### src/rtl/cla_nibble_seq_pkg.sv
// cla_seq_pkg: shared types and constants for the nibble-serial CLA adder.
// Build option: define SUB_EN to enable subtraction (op = 1 computes a - b).
package cla_seq_pkg;

    // Controller states; the top maps these onto plain localparam codes.
    typedef enum logic [1:0] {
        IDLE = 2'd0,
        RUN  = 2'd1,
        DONE = 2'd2
    } state_e;

    // Width of the single time-shared carry-lookahead slice.
    localparam int NIBBLE_W = 4;

    // Number of slice passes needed for a WIDTH-bit operation.
    function automatic int nib_count(input int width);
        return width / NIBBLE_W;
    endfunction

endpackage

### src/rtl/cla_nibble_seq_if.sv
// cla_nibble_seq_if: operand/result handshake bundle for cla_nibble_seq.
// master = operand producer / result consumer, slave = the adder.
interface cla_nibble_seq_if #(
    parameter int WIDTH = 16
);

    logic             in_valid;
    logic             in_ready;
    logic [WIDTH-1:0] a;
    logic [WIDTH-1:0] b;
    logic             cin;
    logic             op;
    logic             out_valid;
    logic             out_ready;
    logic [WIDTH-1:0] sum;
    logic             cout;
    logic             ovf;

    modport master (
        output in_valid,
        output a,
        output b,
        output cin,
        output op,
        output out_ready,
        input  in_ready,
        input  out_valid,
        input  sum,
        input  cout,
        input  ovf
    );

    modport slave (
        input  in_valid,
        input  a,
        input  b,
        input  cin,
        input  op,
        input  out_ready,
        output in_ready,
        output out_valid,
        output sum,
        output cout,
        output ovf
    );

endinterface

### src/rtl/cla_nibble_seq_cla.sv
// CLA: purely combinational 4-bit carry-lookahead slice (a + b + c0).
// Every carry is formed directly from generate/propagate terms, so no
// ripple path exists inside the slice.
module CLA
    import cla_seq_pkg::*;
(
    input  logic [NIBBLE_W-1:0] a,
    input  logic [NIBBLE_W-1:0] b,
    input  logic                c0,
    output logic [NIBBLE_W-1:0] s,
    output logic                c4
);

    logic [NIBBLE_W-1:0] p;
    logic [NIBBLE_W-1:0] g;
    logic [NIBBLE_W:0]   c;

    assign p = a ^ b;
    assign g = a & b;

    assign c[0] = c0;
    assign c[1] = g[0] | (p[0] & c0);
    assign c[2] = g[1] | (p[1] & g[0]) | (p[1] & p[0] & c0);
    assign c[3] = g[2] | (p[2] & g[1]) | (p[2] & p[1] & g[0])
                | (p[2] & p[1] & p[0] & c0);
    assign c[4] = g[3] | (p[3] & g[2]) | (p[3] & p[2] & g[1])
                | (p[3] & p[2] & p[1] & g[0])
                | (p[3] & p[2] & p[1] & p[0] & c0);

    assign s  = p ^ c[NIBBLE_W-1:0];
    assign c4 = c[NIBBLE_W];

endmodule

### src/rtl/cla_nibble_seq.sv
// cla_nibble_seq: WIDTH-bit adder that reuses one 4-bit CLA slice for
// NIB = WIDTH/4 cycles, carrying between nibbles through a register.
// Build option: SUB_EN -- when defined, op = 1 computes a + ~b + 1 and
// ignores cin; when undefined, op is ignored and no inversion logic exists.
module cla_nibble_seq
    import cla_seq_pkg::*;
#(
    parameter int WIDTH = 16
) (
    input  logic             clk,
    input  logic             rst_n,
    cla_nibble_seq_if.slave  bus
);

    localparam int NIB = nib_count(WIDTH);
    localparam int K_W = (NIB > 1) ? $clog2(NIB) : 1;

    localparam logic [1:0] ST_IDLE = IDLE;
    localparam logic [1:0] ST_RUN  = RUN;
    localparam logic [1:0] ST_DONE = DONE;

    generate
        if ((WIDTH % NIBBLE_W) != 0 || WIDTH < NIBBLE_W) begin : g_width_check
            $error("cla_nibble_seq: WIDTH must be a non-zero multiple of 4");
        end
    endgenerate

    // Control state
    logic [1:0]       state_reg;
    logic [1:0]       state_next;
    logic [K_W-1:0]   k_reg;
    logic             in_ready_reg;
    logic             out_valid_reg;

    // Latched operands and result
    logic [WIDTH-1:0] a_reg;
    logic [WIDTH-1:0] b_reg;
    logic             carry_reg;
    logic [WIDTH-1:0] sum_reg;
    logic             cout_reg;
    logic             ovf_reg;

    // Slice connections
    logic [NIBBLE_W-1:0] a_nibs [NIB];
    logic [NIBBLE_W-1:0] b_nibs [NIB];
    logic [NIBBLE_W-1:0] slice_s;
    logic                slice_c4;
    logic [WIDTH-1:0]    sum_run;

    logic             accept;
    logic             last_nib;
    logic             ovf_calc;
    logic [WIDTH-1:0] b_in_eff;
    logic             c_in_eff;

    assign accept   = (state_reg == ST_IDLE) && bus.in_valid && in_ready_reg;
    assign last_nib = (k_reg == K_W'(NIB - 1));

    // Subtraction is folded into the operands at acceptance so the RUN
    // datapath is identical for add and subtract.
`ifdef SUB_EN
    assign b_in_eff = bus.op ? ~bus.b : bus.b;
    assign c_in_eff = bus.op ? 1'b1   : bus.cin;
`else
    logic unused_op;
    assign unused_op = bus.op;
    assign b_in_eff  = bus.b;
    assign c_in_eff  = bus.cin;
`endif

    // Split the latched operands into nibbles and build the merged sum
    // with the current slice output dropped into nibble k.
    generate
        for (genvar gi = 0; gi < NIB; gi++) begin : g_nib
            assign a_nibs[gi] = a_reg[gi*NIBBLE_W +: NIBBLE_W];
            assign b_nibs[gi] = b_reg[gi*NIBBLE_W +: NIBBLE_W];
            assign sum_run[gi*NIBBLE_W +: NIBBLE_W] =
                (k_reg == K_W'(gi)) ? slice_s : sum_reg[gi*NIBBLE_W +: NIBBLE_W];
        end
    endgenerate

    CLA u_cla (
        .a  (a_nibs[k_reg]),
        .b  (b_nibs[k_reg]),
        .c0 (carry_reg),
        .s  (slice_s),
        .c4 (slice_c4)
    );

    // Signed overflow: operands share a sign and the result sign differs.
    // slice_s[3] is the MSB of the result during the final nibble.
    assign ovf_calc = (a_reg[WIDTH-1] ~^ b_reg[WIDTH-1])
                    & (slice_s[NIBBLE_W-1] != a_reg[WIDTH-1]);

    // Next-state selection for the IDLE -> RUN -> DONE sequence.
    always_comb begin
        state_next = state_reg;
        case (state_reg)
            ST_IDLE: if (accept)        state_next = ST_RUN;
            ST_RUN:  if (last_nib)      state_next = ST_DONE;
            ST_DONE: if (bus.out_ready) state_next = ST_IDLE;
            default:                    state_next = ST_IDLE;
        endcase
    end

    // Control registers; handshake outputs are registered copies of the
    // upcoming state so nothing combinational reaches the ports.
    always_ff @(posedge clk) begin
        if (!rst_n) begin
            state_reg     <= ST_IDLE;
            in_ready_reg  <= 1'b0;
            out_valid_reg <= 1'b0;
        end else begin
            state_reg     <= state_next;
            in_ready_reg  <= (state_next == ST_IDLE);
            out_valid_reg <= (state_next == ST_DONE);
        end
    end

    // Datapath: latch operands on acceptance, then one nibble per RUN cycle.
    always_ff @(posedge clk) begin
        if (!rst_n) begin
            k_reg     <= '0;
            a_reg     <= '0;
            b_reg     <= '0;
            carry_reg <= 1'b0;
            sum_reg   <= '0;
            cout_reg  <= 1'b0;
            ovf_reg   <= 1'b0;
        end else if (accept) begin
            a_reg     <= bus.a;
            b_reg     <= b_in_eff;
            carry_reg <= c_in_eff;
            k_reg     <= '0;
        end else if (state_reg == ST_RUN) begin
            sum_reg   <= sum_run;
            carry_reg <= slice_c4;
            k_reg     <= k_reg + K_W'(1);
            if (last_nib) begin
                cout_reg <= slice_c4;
                ovf_reg  <= ovf_calc;
            end
        end
    end

    assign bus.in_ready  = in_ready_reg;
    assign bus.out_valid = out_valid_reg;
    assign bus.sum       = sum_reg;
    assign bus.cout      = cout_reg;
    assign bus.ovf       = ovf_reg;

endmodule
### src/flat_wrapper.sv
// flat-port wrapper written by rule: the top's interface ports become plain ports
module cla_nibble_seq_flat import cla_seq_pkg::*;
#(
    parameter int WIDTH = 16
)
  (clk, rst_n, bus_in_valid, bus_a, bus_b, bus_cin, bus_op, bus_out_ready, bus_in_ready, bus_out_valid, bus_sum, bus_cout, bus_ovf);
  cla_nibble_seq_if #(.WIDTH(WIDTH)) bus_i ();
  input  logic clk;
  input  logic rst_n;
  input wire logic [$bits(bus_i.in_valid)-1:0] bus_in_valid;
  input wire logic [$bits(bus_i.a)-1:0] bus_a;
  input wire logic [$bits(bus_i.b)-1:0] bus_b;
  input wire logic [$bits(bus_i.cin)-1:0] bus_cin;
  input wire logic [$bits(bus_i.op)-1:0] bus_op;
  input wire logic [$bits(bus_i.out_ready)-1:0] bus_out_ready;
  output wire logic [$bits(bus_i.in_ready)-1:0] bus_in_ready;
  output wire logic [$bits(bus_i.out_valid)-1:0] bus_out_valid;
  output wire logic [$bits(bus_i.sum)-1:0] bus_sum;
  output wire logic [$bits(bus_i.cout)-1:0] bus_cout;
  output wire logic [$bits(bus_i.ovf)-1:0] bus_ovf;
  assign bus_i.in_valid = bus_in_valid;
  assign bus_i.a = bus_a;
  assign bus_i.b = bus_b;
  assign bus_i.cin = bus_cin;
  assign bus_i.op = bus_op;
  assign bus_i.out_ready = bus_out_ready;
  assign bus_in_ready = bus_i.in_ready;
  assign bus_out_valid = bus_i.out_valid;
  assign bus_sum = bus_i.sum;
  assign bus_cout = bus_i.cout;
  assign bus_ovf = bus_i.ovf;
  cla_nibble_seq #(.WIDTH(WIDTH)) u_core (.clk(clk), .rst_n(rst_n), .bus(bus_i));
endmodule
### config.mk
export PLATFORM = ihp-sg13g2
export DESIGN_NAME = cla_nibble_seq_flat
export DESIGN_NICKNAME = d
export VERILOG_FILES = /design/src/rtl/cla_nibble_seq_pkg.sv /design/src/rtl/cla_nibble_seq_if.sv /design/src/rtl/cla_nibble_seq_cla.sv /design/src/rtl/cla_nibble_seq.sv /design/src/flat_wrapper.sv
export SDC_FILE = /design/constraint.sdc
export NUM_CORES = 1
export LEC_CHECK = 0
export BUFFER_PORTS_ARGS = -buffer_cell sg13g2_buf_2
export CORE_MARGIN = 22
export CORE_UTILIZATION = 45
export CTS_BUF_LIST = sg13g2_buf_4
export DETAILED_ROUTE_END_ITERATION = 16
export HOLD_SLACK_MARGIN = 0.05
export PLACE_DENSITY = 0.68
export SLEW_MARGIN = 0
export SYNTH_ARGS = -nofsm -noshare
export SYNTH_HDL_FRONTEND = slang
export SYNTH_SLANG_ARGS = --single-unit
### constraint.sdc
create_clock -name clk -period 2 [get_ports clk]
set_input_delay 0.4 -clock clk [delete_from_list [all_inputs] [get_ports clk]]
set_output_delay 0.4 -clock clk [all_outputs]
set_load 0.005 [all_outputs]
* Yosys cells after proc, flatten, opt, wreduce, memory -nomap -nowiden
Cells that the tools add are included.
W data, S select, Z words.
** Cells by class
- $add $sub $neg :: 1
- Magnitude comparators :: 1
- Equality and inequality tests :: 7
- Mux-type cells :: 12
- Bitwise gates (word level) :: 34
- Reduce and logical (&&, ||, !) cells :: 11
** Operators by type and width (number)
- $and A1 B1 Y1 :: 17
- $bmux W4 S2 :: 2
- $mux W4 :: 4
- $reduce_and A3 Y1 :: 4
- $or A1 B1 Y1 :: 10
- $eq A2 B2 Y1 const B :: 4
- $xor A4 B4 Y4 :: 2
- $logic_not A2 Y1 :: 3
- $mux W2 :: 3
- $pmux W2 S3 :: 1
- $and A4 B4 Y4 :: 1
- $eq A2 B1 Y1 const B :: 2
- $ge A3 B3 Y1 const B :: 1
- $not A2 Y3 :: 1
- $add A2 B1 Y2 const B :: 1
- $logic_and A1 B1 Y1 :: 2
- $mux W1 :: 2
- $not A1 Y1 :: 2
- $reduce_bool A2 Y1 :: 1
- $reduce_or A2 Y1 :: 1
- $ne A1 B1 Y1 :: 1
- $xnor A1 B1 Y1 :: 1
** Word-level totals
- Register bits :: 57
- Input bits :: 38
- Output and inout port bits :: 20
- Word-level logic and storage cells :: 79

* Logic depth before layout (Yosys ltp)
Gate-level depths: netlist of the first run.
- Word-level depth :: 12
- Depth in mapped cells :: 9
- Depth with buffers taken out :: 7

* Modules after synthesis
Synthesis of the first run repeated with hierarchy kept, for this count alone.
** Second synthesis, totals
- Cells, all modules :: 242
- Area total of the unflattened synthesis :: 5073.0 µm²
** Modules (own cells, without submodules)
- cla_nibble_seq :: instances 1, cells each 220, area each 4833.6 µm², sequential area each 2743.4 µm²
- CLA :: instances 1, cells each 22, area each 239.5 µm², sequential area each 0.0 µm²

* Worst setup path before layout of the first run
Ideal clock, no wire load.
- Path type :: reg-to-reg
- Start point :: reg u_core.k_reg[0]
- End point :: reg u_core.ovf_reg, in the netlist u_core.bus.ovf
- Library setup time :: 123 ps
- Data arrival time :: 1387 ps
- Required time :: 1877 ps
- Slack :: 489 ps
- Cell stages (with the launch flop) :: 9
- Path buffers :: 1
- Clock period less this slack :: 1511 ps
- Cells stage by stage :: dfrbpq_1 buf_16 mux4_1 xor2_1 or3_1 a21o_1 and4_2 mux2_1 a21oi_2
** On the way
- Longest elaborated chain between the ends :: 12
- Elaborated cells on any way between the ends :: 22
- Those cells by class :: eq/ne: 2; mux: 6; bitwise: 13; reduce/logical: 1
** Ends and longest elaborated chain
- start, declared :: line cla_nibble_seq.sv:31 : logic [K_W-1:0] k_reg;
- start signal, assigned :: line cla_nibble_seq.sv:138 : k_reg <= k_reg + K_W'(1);
- $not A2 Y3 (not written as such) :: line cla_nibble_seq.sv:83, cla_nibble_seq.sv:84
- $bmux W4 S2 (on tied branches) :: line cla_nibble_seq.sv:83, cla_nibble_seq.sv:84
- $mux W4 (on tied branches) (2 in a row) :: line cla_nibble_seq.sv:83, cla_nibble_seq.sv:84
- $xor A4 B4 Y4 / $and A4 B4 Y4 (equally long branches) :: line cla_nibble_seq_cla.sv:18, cla_nibble_seq_cla.sv:19
- $and A1 B1 Y1 (on tied branches) :: line cla_nibble_seq_cla.sv:24, cla_nibble_seq_cla.sv:25
- $or A1 B1 Y1 (tied with other cells) :: line cla_nibble_seq_cla.sv:24 : assign c[3] = g[2] | (p[2] & g[1]) | (p[2] & p[1] & g[0])
- $or A1 B1 Y1 / $and A1 B1 Y1 (equally long branches) :: line cla_nibble_seq_cla.sv:24, cla_nibble_seq_cla.sv:25
- $or A1 B1 Y1 :: line cla_nibble_seq_cla.sv:25 : | (p[2] & p[1] & p[0] & c0);
- $xor A4 B4 Y4 :: line cla_nibble_seq_cla.sv:30 : assign s = p ^ c[NIBBLE_W-1:0];
- $ne A1 B1 Y1 :: line cla_nibble_seq.sv:93 : & (slice_s[NIBBLE_W-1] != a_reg[WIDTH-1]);
- $and A1 B1 Y1 :: line cla_nibble_seq.sv:93
- end signal, assigned :: line cla_nibble_seq.sv:141 : ovf_reg <= ovf_calc;
- end, declared :: line cla_nibble_seq.sv:41 : logic ovf_reg;
Several ways; a longest one is shown, not always the timed one. The select of a mux whose other input is x is not followed.
A chain may end at the register's enable or synchronous reset.

* Worst setup path in the final report of the first run
Same ends and word-level chain as after synthesis.

==> flow_summary_export.csv, run 1 <==
group,metric,value,unit
clock_network,clockBufferDepth,2,
clock_network,cts_resized,0,
power,power_frac_comb,9.9,%
final_layout,mostFrequentLayoutCell,"buf_2",
clock_network,cts_tree,"done",
final_layout,nets,406,
worst_setup_path,start_kind,"flip-flop",
clock_network,h-tree-depth,3,
worst_setup_path,r2r_slack,180,ps
floorplanning,die_h,151,um
worst_setup_path,cp.buffers_inverters,0,
final_layout,area_growth,19.6,%
sta,hold_viol,0,
worst_setup_path,cp.depth,7,
placed_design,place_congestion,0.509,
yosys,synth_xor_area_share,2.53,%
final_layout,drive_above_1_share,19.4,%
sta,fin_ws,178,ps
final_layout,layout_common_cells,"buf_2, dfrbpq_1, tiehi",
worst_setup_path,critical_path_class,"flip-flop to flip-flop",
status,status,"finished, final reports clean",
global_route,track_usage,5.18,%
floorplanning,num_rows,28,
yosys,synth-seq-cells,56,
yosys,netlist_instances,240,
power,peakVddDrop,0.00286,V
worst_setup_path,slowest_stage,"dfrbpq_1",
min_path,hold_start,"u_core.bus.cout$_SDFFE_PN0P_",
global_route,grt_pass1_wl,12600,um
sta,clock_skew,5.03,ps
sta,tns,0,ps
placed_design,dp.cells,357,
sta,maxSlewViolCount,0,
detailed_routing,viasPerCell,5.11,
yosys,yosysTopAreaCellShare,53.2,%
clock_network,ctsHoldBuffers,0,
yosys,ys_top_cells_by_area,"dfrbpq_1, mux2_1, and2_1",
detailed_routing,drtAntennaViolNets,0,
power,power.switching,331,uW
yosys,syn_area_per_cell,21.5,um^2
sta,drv_fanout,0,
sta,max_freq,549,MHz
sta,worstMarginPinSlew,467,ps
power,seq_power_share,72.3,%
worst_setup_path,worstPathCellList,"mux4_1 > xor2_1 > or3_1 > a21o_1 > and4_2 > mux2_1 > a21oi_2",
detailed_routing,vias,1869,
sta,period_share,91.1,%
placed_design,dp_hpwl,6890,um
final_layout,finalInstanceArea,6170,um^2
job,max-cap-violations,0,
sta,hold_ws,343,ps
yosys,syn-cell-area,5160,um^2
worst_setup_path,required,2120,ps
yosys,synth_mux_area_share,22.1,%
floorplanning,nWellTaps,0,
clock_network,clkLatencyLatePin,230,ps
yosys,post-synth-top-area-cell,"dfrbpq_1",
floorplanning,core-area,11300,um^2
worst_setup_path,r2r-end,"u_core.bus.ovf$_SDFFE_PN0P_",
global_route,gr-total-overflow,0,
worst_setup_path,arrival,1940,ps
detailed_routing,wire_per_inst,23.1,um
floorplanning,die_w,151,um
yosys,synth_compound_area_share,3.90,%
detailed_routing,drt-total-wl,8470,um
sta,slew_headroom,81.4,%
final_layout,regArea,2740,um^2
yosys,yosysSeqAreaShare,53.2,%
clock_network,path_clk_slew,50,ps
power,power.internal,1.86,mW
floorplanning,start_util,45.7,%
floorplanning,die_area,22800,um^2
yosys,ys_warn_count,1,
final_layout,antenna_cells,0,
worst_setup_path,cpPeakStageDelay,390,ps
final_layout,fill_cells,616,
min_path,hold_class,"flip-flop to flip-flop",
sta,rsz0062_at_grt,"no",
yosys,synth_comb_area_leader,"multiplexers",
clock_network,root_buffer,"buf_4",
global_route,grt_pass1_vias,1993,
worst_setup_path,cp-startpoint,"u_core.k_reg[0]$_SDFFE_PP0P_",
worst_setup_path,critPathTopFamily,"multiplexers",
power,switching_share,15.1,%
final_layout,final_util,54.7,%
detailed_routing,drtIter0Drc,52,
power,p_leak,348,nW
detailed_routing,dr.pass1.iters,4,
sta,finalCriticalPeriod,1820,ps
worst_setup_path,crit_path_end_kind,"flip-flop",
power,power,2.19,mW
worst_setup_path,cp_max_fo,8,
clock_network,cts_setup_buffers,0,
floorplanning,io_pins,58,
global_route,grt_start_max_net_pins,9,
worst_setup_path,reg2reg_from,"u_core.k_reg[0]$_SDFFE_PP0P_",
sta,setup-violations-final,0,
power,cellPowerDensity,354,nW/um^2
placed_design,port_buffers,56,
power,clkPwrFrac,17.8,%
worst_setup_path,endpoint,"u_core.bus.ovf$_SDFFE_PN0P_",
final_layout,final-instance-count-excl-fill,366,
final_layout,multi_input_area,2220,um^2
global_route,antenna_found_initial,0,
yosys,synth_simple_gate_area_share,14.4,%
clock_network,clock-sinks,56,
clock_network,cts_made_buffers,9,
worst_setup_path,r2r.worst_path.cells,7,
placed_design,preCtsSetupSlack,165,ps
detailed_routing,drc_errors,0,
placed_design,place_area,6040,um^2
yosys,ys_types,28,
[power groups by stage]
stage	clock network, mW	logic [mW]	registers (mW)
2_1_floorplan	0	0.173	1.60
5_1_grt	0.438	0.236	1.58
4_1_cts	0.406	0.217	1.58
6_report	0.389	0.216	1.58
3_5_place_dp	0	0.216	1.61
3_3_place_gp	0	0.211	1.60
[Yosys cell counts]
library cell	count
buf_16	1
a21o_1	1
nor2_1	10
mux2_2	1
nand3_1	2
xor2_1	1
buf_1	10
tiehi	1
and4_2	1
mux4_1	8
a21oi_2	1
inv_1	5
buf_8	2
or3_1	2
and3_1	1
nor3_2	1
dfrbpq_1	56
nor3_1	4
o21ai_1	10
xnor2_1	8
or2_2	1
nand4_1	1
a221oi_1	2
and2_1	49
a21oi_1	6
nand2_1	7
mux2_1	45
or2_1	3
[kinds of logic (layout without fill, tap and decap cells)]
kind of cell,Yosys count,in the layout
AND/OR/NAND/NOR,82,82
buffers and inverters,18,89
XOR/XNOR,9,9
AO/OA/AOI/OAI,20,20
other,1,56
multiplexers,54,54
flip-flops,56,56
[how the worst min path moves through the flow]
stage / endpoint / cells past startpoint
final: u_core.bus.cout$_SDFFE_PN0P_ / 2
after global routing: u_core.bus.sum[10]$_SDFFE_PN0P_ / 2
after CTS: u_core.bus.cout$_SDFFE_PN0P_ / 2
after detailed placement: u_core.bus.cout$_SDFFE_PN0P_ / 2
after global placement: u_core.bus.sum[2]$_SDFFE_PN0P_ / 2
after floorplan: u_core.bus.sum[14]$_SDFFE_PN0P_ / 2
[per-layer routing]
layer | track usage [%] | part of all wire, % | routed length, um | vias up
Metal1 | - | - | - | 1077
Metal2 | 12.8 | 52 | 4440 | 767
Metal3 | 8.45 | 46 | 3870 | 25
Metal4 | 0 | 1.9 | 160 | 0
Metal5 | 0 | 0 | 0 | -
[worst min-delay path: cells and delay by family, from the launching register on]
family,cells,cell delay [ps]
AO/OA/AOI/OAI,2,130
flip-flops,1,190
[area by class of cell]
class,count,share of cell area [%]
tie,56,6.59
multi-input combinational,165,35.9
clock buffer,9,2.12
timing repair buffer,75,10.5
sequential,56,44.5
inverter,5,0.441
(Power assumes the default switching activity.)
==> inputs of run 2 (changes only) <==
--- a/config.mk
+++ b/config.mk
@@ -12,7 +12,9 @@
 export DETAILED_ROUTE_END_ITERATION = 16
 export HOLD_SLACK_MARGIN = 0.05
 export PLACE_DENSITY = 0.68
+export RECOVER_POWER = 100
 export SLEW_MARGIN = 0
 export SYNTH_ARGS = -nofsm -noshare
 export SYNTH_HDL_FRONTEND = slang
+export SYNTH_HIERARCHICAL = 1
 export SYNTH_SLANG_ARGS = --single-unit
==> run 2 against run 1 <==
  * Clock skew fell by 0.59 ps
  * Worst hold slack lost 50 ps
  * Via count is 1.2% lower
  * Design area is 2.1% lower
  * Critical path type unchanged
  * Critical endpoint is now u_core/bus.ovf$_SDFFE_PN0P_
==> flow_summary_export.csv, run 2 <==
group,metric,value,unit
power,power.switching,332,uW
worst_setup_path,cpPeakStageDelay,270,ps
final_layout,nets,407,
yosys,synth_common_cells,"dfrbpq_1, and2_1, mux2_1",
power,cellPowerDensity,361,nW/um^2
yosys,ys.flop_type,"dfrbpq_1",
sta,setup-violations-final,0,
floorplanning,io_pins,58,
final_layout,layout_common_cells,"tiehi, dfrbpq_1, buf_1",
yosys,yosysSeqAreaShare,54.1,%
worst_setup_path,required,2110,ps
sta,clock_skew,4.44,ps
sta,max_freq,578,MHz
yosys,netlist_instances,242,
yosys,post-synth-top-area-cell,"dfrbpq_1",
sta,period_share,86.4,%
worst_setup_path,slowest_stage,"dfrbpq_2",
final_layout,area_growth,19.0,%
power,seq_power_share,72.6,%
min_path,hold_start,"u_core/bus.sum[9]$_SDFFE_PN0P_",
clock_network,path_clk_slew,50,ps
final_layout,antenna_cells,0,
placed_design,dp_hpwl,7000,um
clock_network,clockBufferDepth,2,
power,switching_share,15.2,%
yosys,ys_top_cells_by_area,"dfrbpq_1, mux2_1, and2_1",
clock_network,clkLatencyLatePin,240,ps
detailed_routing,vias,1847,
detailed_routing,drt-metal2-wl,4730,um
min_path,min_path_cells,2,
power,power.internal,1.85,mW
floorplanning,die_h,150,um
detailed_routing,dr.pass1.iters,4,
power,clkPwrFrac,17.9,%
worst_setup_path,r2r_slack,270,ps
worst_setup_path,critical_path_class,"flip-flop to flip-flop",
worst_setup_path,reg2reg_from,"u_core/k_reg[0]$_SDFFE_PP0P_",
worst_setup_path,r2r-end,"u_core/bus.ovf$_SDFFE_PN0P_",
sta,tns,0,ps
clock_network,root_buffer,"buf_4",
sta,finalCriticalPeriod,1730,ps
worst_setup_path,crit_path_end_kind,"flip-flop",
yosys,synthMostInstantiatedCell,"dfrbpq_1",
floorplanning,start_util,46.9,%
detailed_routing,metal4_length,63,um
detailed_routing,drt-total-wl,8520,um
final_layout,drive_above_1_share,13.4,%
final_layout,regArea,2750,um^2
detailed_routing,drtAntennaViolNets,0,
placed_design,port_buffers,56,
sta,drv_fanout,0,
global_route,gr-total-overflow,0,
yosys,yosysTopAreaCellShare,54.1,%
sta,hold_viol,0,
yosys,ys_types,29,
floorplanning,num_rows,27,
placed_design,place_area,5940,um^2
detailed_routing,drc_errors,0,
sta,rsz0062_at_grt,"no",
final_layout,final_util,55.8,%
floorplanning,die_area,22600,um^2
status,status,"finished, final reports clean",
placed_design,place_congestion,0.497,
placed_design,preCtsSetupSlack,160,ps
detailed_routing,wire_per_inst,23.2,um
power,power_frac_comb,9.5,%
worst_setup_path,cp.buffers_inverters,2,
final_layout,multi_input_area,2110,um^2
clock_network,cts_tree,"done",
yosys,syn-cell-area,5070,um^2
job,max-cap-violations,0,
global_route,track_usage,5.49,%
global_route,antenna_found_initial,0,
worst_setup_path,r2r.worst_path.cells,11,
clock_network,clock-sinks,56,
worst_setup_path,start_kind,"flip-flop",
detailed_routing,viasPerCell,5.03,
clock_network,cts_made_buffers,9,
min_path,hold_class,"flip-flop to flip-flop",
worst_setup_path,cp_max_fo,7,
final_layout,finalInstanceArea,6040,um^2
yosys,ys_warn_count,5,
global_route,grt_start_max_net_pins,9,
floorplanning,core-area,10800,um^2
detailed_routing,wl_metal3,3730,um
global_route,grt_pass1_vias,2080,
yosys,syn_area_per_cell,21.0,um^2
final_layout,mostFrequentLayoutCell,"tiehi",
sta,worstMarginPinSlew,332,ps
floorplanning,die_w,150,um
detailed_routing,drtIter0Drc,74,
worst_setup_path,critPathTopFamily,"compound AO/OA/AOI/OAI gates",
power,p_leak,323,nW
final_layout,fill_cells,607,
worst_setup_path,arrival,1840,ps
floorplanning,nWellTaps,0,
power,peakVddDrop,0.00627,V
min_path,whs_endpoint,"u_core/bus.sum[9]$_SDFFE_PN0P_",
sta,fin_ws,271,ps
sta,slew_headroom,86.7,%
sta,maxSlewViolCount,0,
clock_network,h-tree-depth,3,
final_layout,final-instance-count-excl-fill,367,
worst_setup_path,worstPathCellList,"buf_1 > mux4_1 > o21ai_1 > a21oi_2 > o21ai_1 > nand2_1 > xnor2_1 > inv_1 > nor3_1 > a21oi_1 > a21oi_1",
placed_design,dp.cells,358,
global_route,grt_pass1_wl,13500,um
yosys,synth-seq-cells,56,
## run 2: changes by cell type in the layout (fill, tap and decap cells not counted), sizes merged, moves of 6 or more
| cell | change |
|---|---|
| mux2 | -9 |
| o21ai | +10 |
| nor2 | -6 |
| nand2 | +9 |
| nand3 | +11 |
| and2 | -9 |
## run 2: layout make-up
class,instances,share of cell area (%)
Sequential cell,56,45.5
Clock buffer,9,2.16
Tie cell,56,6.73
Timing Repair Buffer,77,10.3
Inverter,4,0.361
Multi-Input combinational cell,165,34.9
## run 2: worst reg2reg max path, stage delays in order (launching register included)
cell and delay [ps]:
dfrbpq_2 270, buf_1 160, mux4_1 270, o21ai_1 90
a21oi_2 140, o21ai_1 110, nand2_1 90, xnor2_1 180
inv_1 60, nor3_1 110, a21oi_1 60, a21oi_1 80
## run 2: metal layers
layer / global-route usage [%] / vias to the layer above / share of wire [%]
Metal5: 0 / - / 0
Metal4: 0 / 0 / 0.74
Metal3: 8.33 / 10 / 44
Metal2: 14.4 / 755 / 55
Metal1: - / 1082 / -
## run 2: worst max path at each step
| stage | start | endpoint | slack, ps | cells past startpoint |
|---|---|---|---|---|
| CTS | u_core/k_reg[0]$_SDFFE_PP0P_ | u_core/bus.ovf$_SDFFE_PN0P_ | 140 | 10 |
| global placement | u_core/k_reg[0]$_SDFFE_PP0P_ | u_core/bus.ovf$_SDFFE_PN0P_ | 230 | 11 |
| detailed placement | u_core/k_reg[0]$_SDFFE_PP0P_ | u_core/bus.ovf$_SDFFE_PN0P_ | 160 | 10 |
| global route | u_core/k_reg[1]$_SDFFE_PP0P_ | u_core/bus.ovf$_SDFFE_PN0P_ | 90 | 11 |
| finish | u_core/k_reg[0]$_SDFFE_PP0P_ | u_core/bus.ovf$_SDFFE_PN0P_ | 270 | 11 |
| floorplan | u_core/k_reg[0]$_SDFFE_PP0P_ | u_core/bus.ovf$_SDFFE_PN0P_ | 410 | 11 |
## run 2: kinds of logic (layout without fill, tap and decap cells)
kind of cell / count (synthesis) / in the layout / synth area share, %
AOI/OAI and AO/OA: 25 / 25 / 4.61
xor gates and xnor gates: 10 / 10 / 2.86
buffers and inverters: 20 / 90 / 4.18
DFF: 56 / 56 / 54.1
muxes: 45 / 45 / 19.2
other: 1 / 56 / 0.143
and+or+nand+nor: 85 / 85 / 14.9
## run 2: timing repair
item | in CTS | in global routing
gates resized for setup | 0 | 1
setup endpoints to repair | 0 | 1
hold buffers | 0 | 0
setup buffers | 0 | 0
## run 2: stage by stage
| step | hold WS [ps] | total power [mW] |
|---|---|---|
| finish | 293 | 2.18 |
| global route | 308 | 2.26 |
| CTS | 294 | 2.20 |
| detailed placement | 280 | 1.81 |
| global placement | 275 | 1.81 |
| floorplan | 275 | 1.76 |
## run 2: power groups by stage
stage | logic [mW] | registers, mW | clock network (mW)
after floorplan | 0.168 | 1.60 | 0
after global placement | 0.204 | 1.61 | 0
after detailed placement | 0.208 | 1.61 | 0
after CTS | 0.209 | 1.58 | 0.407
after global routing | 0.228 | 1.58 | 0.445
final | 0.208 | 1.58 | 0.390
==> inputs of run 3 (changes only) <==
--- a/config.mk
+++ b/config.mk
@@ -5,13 +5,14 @@
 export SDC_FILE = /design/constraint.sdc
 export NUM_CORES = 1
 export LEC_CHECK = 0
-export BUFFER_PORTS_ARGS = -buffer_cell sg13g2_buf_2
+export ABC_AREA = 1
+export BUFFER_PORTS_ARGS = -buffer_cell sg13g2_buf_1
 export CORE_MARGIN = 22
 export CORE_UTILIZATION = 45
 export CTS_BUF_LIST = sg13g2_buf_4
 export DETAILED_ROUTE_END_ITERATION = 16
 export HOLD_SLACK_MARGIN = 0.05
-export PLACE_DENSITY = 0.68
+export PLACE_DENSITY = 0.67
 export RECOVER_POWER = 100
 export SLEW_MARGIN = 0
 export SYNTH_ARGS = -nofsm -noshare
==> run 3 against run 2 <==
  * Count of clock-buffer cells in the layout unchanged
  * Utilization shrank 0.36 points
  * Highest routed layer is now Metal5
  * Largest cell class unchanged
  * Non-clock buffer count rose by 9
  * Largest power group unchanged
  * Worst hold slack improved by 18 ps
  * Register-to-register slack lost 40 ps
  * Area after synthesis increased by 7.7%
  * Combinational power grew 20%
==> flow_summary_export.csv, run 3 <==
group,metric,value,unit
clock_network,path_clk_slew,50,ps
placed_design,place_congestion,0.525,
detailed_routing,drtIter0Drc,89,
worst_setup_path,required,2110,ps
sta,maxSlewViolCount,0,
sta,setup-violations-final,0,
clock_network,clkLatencyLatePin,240,ps
power,power.internal,1.86,mW
yosys,post-synth-top-area-cell,"dfrbpq_1",
placed_design,dp.cells,505,
global_route,grt_pass1_wl,15900,um
sta,rsz0062_at_grt,"no",
job,max-cap-violations,0,
yosys,ys.flop_type,"dfrbpq_1",
power,power.switching,402,uW
sta,period_share,88.2,%
yosys,synth-seq-cells,56,
clock_network,root_buffer,"buf_4",
floorplanning,die_area,23800,um^2
status,status,"finished, final reports clean",
detailed_routing,viasPerCell,4.88,
clock_network,cts_resized,0,
detailed_routing,wire_per_inst,19.2,um
yosys,ys_top_cells_by_area,"dfrbpq_1, nor2_1, nand2_1",
yosys,synthMostInstantiatedCell,"nor2_1",
clock_network,clock-sinks,56,
sta,clock_skew,6.75,ps
floorplanning,core-area,11600,um^2
worst_setup_path,crit_path_end_kind,"flip-flop",
floorplanning,die_w,154,um
global_route,grt_start_max_net_pins,9,
clock_network,clockBufferDepth,2,
power,p_leak,334,nW
detailed_routing,drc_errors,0,
floorplanning,die_h,154,um
clock_network,cts_made_buffers,9,
final_layout,final-instance-count-excl-fill,514,
global_route,gr-total-overflow,0,
yosys,yosysSeqAreaShare,50.2,%
detailed_routing,drtAntennaViolNets,0,
clock_network,cts_tree,"done",
power,peakVddDrop,0.00710,V
final_layout,layout_common_cells,"nand2_1, nor2_1, buf_1",
power,clkPwrFrac,17.3,%
worst_setup_path,critical_path_class,"flip-flop to flip-flop",
global_route,track_usage,5.95,%
worst_setup_path,r2r_slack,240,ps
clock_network,h-tree-depth,3,
yosys,ys_types,22,
worst_setup_path,start_kind,"flip-flop",
final_layout,drive_above_1_share,3.70,%
sta,finalCriticalPeriod,1760,ps
power,seq_power_share,71.7,%
power,switching_share,17.8,%
placed_design,port_buffers,56,
yosys,syn_area_per_cell,14.4,um^2
sta,slew_headroom,86.6,%
power,cellPowerDensity,350,nW/um^2
final_layout,fill_cells,708,
clock_network,ctsHoldBuffers,0,
placed_design,dp_hpwl,8030,um
floorplanning,io_pins,58,
sta,max_freq,567,MHz
yosys,synth_common_cells,"nor2_1, nand2_1, dfrbpq_1",
floorplanning,start_util,46.9,%
worst_setup_path,arrival,1880,ps
sta,worstMarginPinSlew,336,ps
global_route,grt_pass1_vias,2609,
power,power_frac_comb,11.0,%
yosys,ys_warn_count,5,
min_path,hold_class,"flip-flop to flip-flop",
yosys,yosysTopAreaCellShare,50.2,%
final_layout,nets,554,
sta,tns,0,ps
detailed_routing,vias,2506,
worst_setup_path,cp_max_fo,7,
floorplanning,num_rows,28,
detailed_routing,dr.pass1.iters,4,
final_layout,antenna_cells,0,
final_layout,area_growth,18.0,%
yosys,syn-cell-area,5460,um^2
yosys,netlist_instances,379,
sta,hold_viol,0,
sta,drv_fanout,0,
global_route,antenna_found_initial,0,
detailed_routing,drt-total-wl,9880,um
floorplanning,nWellTaps,0,
clock_network,cts_setup_buffers,0,
[run 3: cell count changes after synthesis, sizes merged, moves of 8 or more]
cell,change
mux2,-37
xnor2,-8
a22oi,+9
nand3,-11
nand2,+96
o21ai,-19
and2,-40
inv,+11
mux4,-8
nand3b,+30
nor2,+111
[run 3: power by group through the flow]
stage	registers, mW	logic [mW]	clock network (mW)
after floorplan	1.63	0.187	0
after global placement	1.64	0.246	0
after CTS	1.62	0.251	0.412
after global routing	1.62	0.286	0.448
after detailed placement	1.64	0.250	0
final	1.62	0.249	0.391
[run 3: area by class of cell]
| type | count | area (um^2) | share of cell area [%] |
|---|---|---|---|
| timing repair buffer | 86 | 640 | 9.94 |
| inverter | 15 | 88.9 | 1.38 |
| multi-input combinational | 292 | 2440 | 37.8 |
| sequential | 56 | 2740 | 42.6 |
| clock buffer | 9 | 131 | 2.03 |
| tie | 56 | 406 | 6.30 |
[run 3: through the flow]
step	instance area, um^2	hold slack, ps	utilization (%)	setup slack [ps]	power, mW
2_1_floorplan	5860	286	-	544	1.82
3_3_place_gp	6330	296	54.4	237	1.88
3_5_place_dp	6330	298	54.4	204	1.89
4_1_cts	6460	313	55.6	181	2.28
5_1_grt	6450	325	55.4	26.7	2.35
6_report	6450	311	55.4	236	2.26
[run 3: worst paths after layout]
| kind | from | to | cells past startpoint |
|---|---|---|---|
| min reg2reg | u_core/bus.sum[15]$_SDFFE_PN0P_ | u_core/bus.sum[15]$_SDFFE_PN0P_ | 2 |
| max reg2reg | u_core/k_reg[0]$_SDFFE_PP0P_ | u_core/bus.ovf$_SDFFE_PN0P_ | 15 |
| min | u_core/bus.sum[15]$_SDFFE_PN0P_ | u_core/bus.sum[15]$_SDFFE_PN0P_ | 2 |
| max | u_core/k_reg[0]$_SDFFE_PP0P_ | u_core/bus.ovf$_SDFFE_PN0P_ | 15 |
[run 3: cell families after synthesis]
| family | after synthesis | synth area share, % |
|---|---|---|
| buf+inv | 30 | 4.75 |
| simple gates | 271 | 40.5 |
| flops | 56 | 50.2 |
| xor+xnor | 6 | 1.59 |
| compound gates | 15 | 2.82 |
| other cells | 1 | 0.133 |
[run 3: metal layers]
metal	global-route usage [%]	wire length, um	up-vias
Metal5	0	12	-
Metal3	9.32	4260	22
Metal4	0	155	2
Metal1	-	-	1455
Metal2	15.1	5460	1027
[run 3: worst max-delay path: stages (launching register included)]
cell	delay [ps]
dfrbpq_1	230
nor2_1	290
a22oi_1	170
nand2_1	90
nor2_1	60
o21ai_1	140
nand2_1	70
nand2_1	70
nand2_2	50
nand3_1	50
nand2_1	90
inv_1	110
nand3_1	90
nand2_1	50
nor2_1	40
nor2_1	60
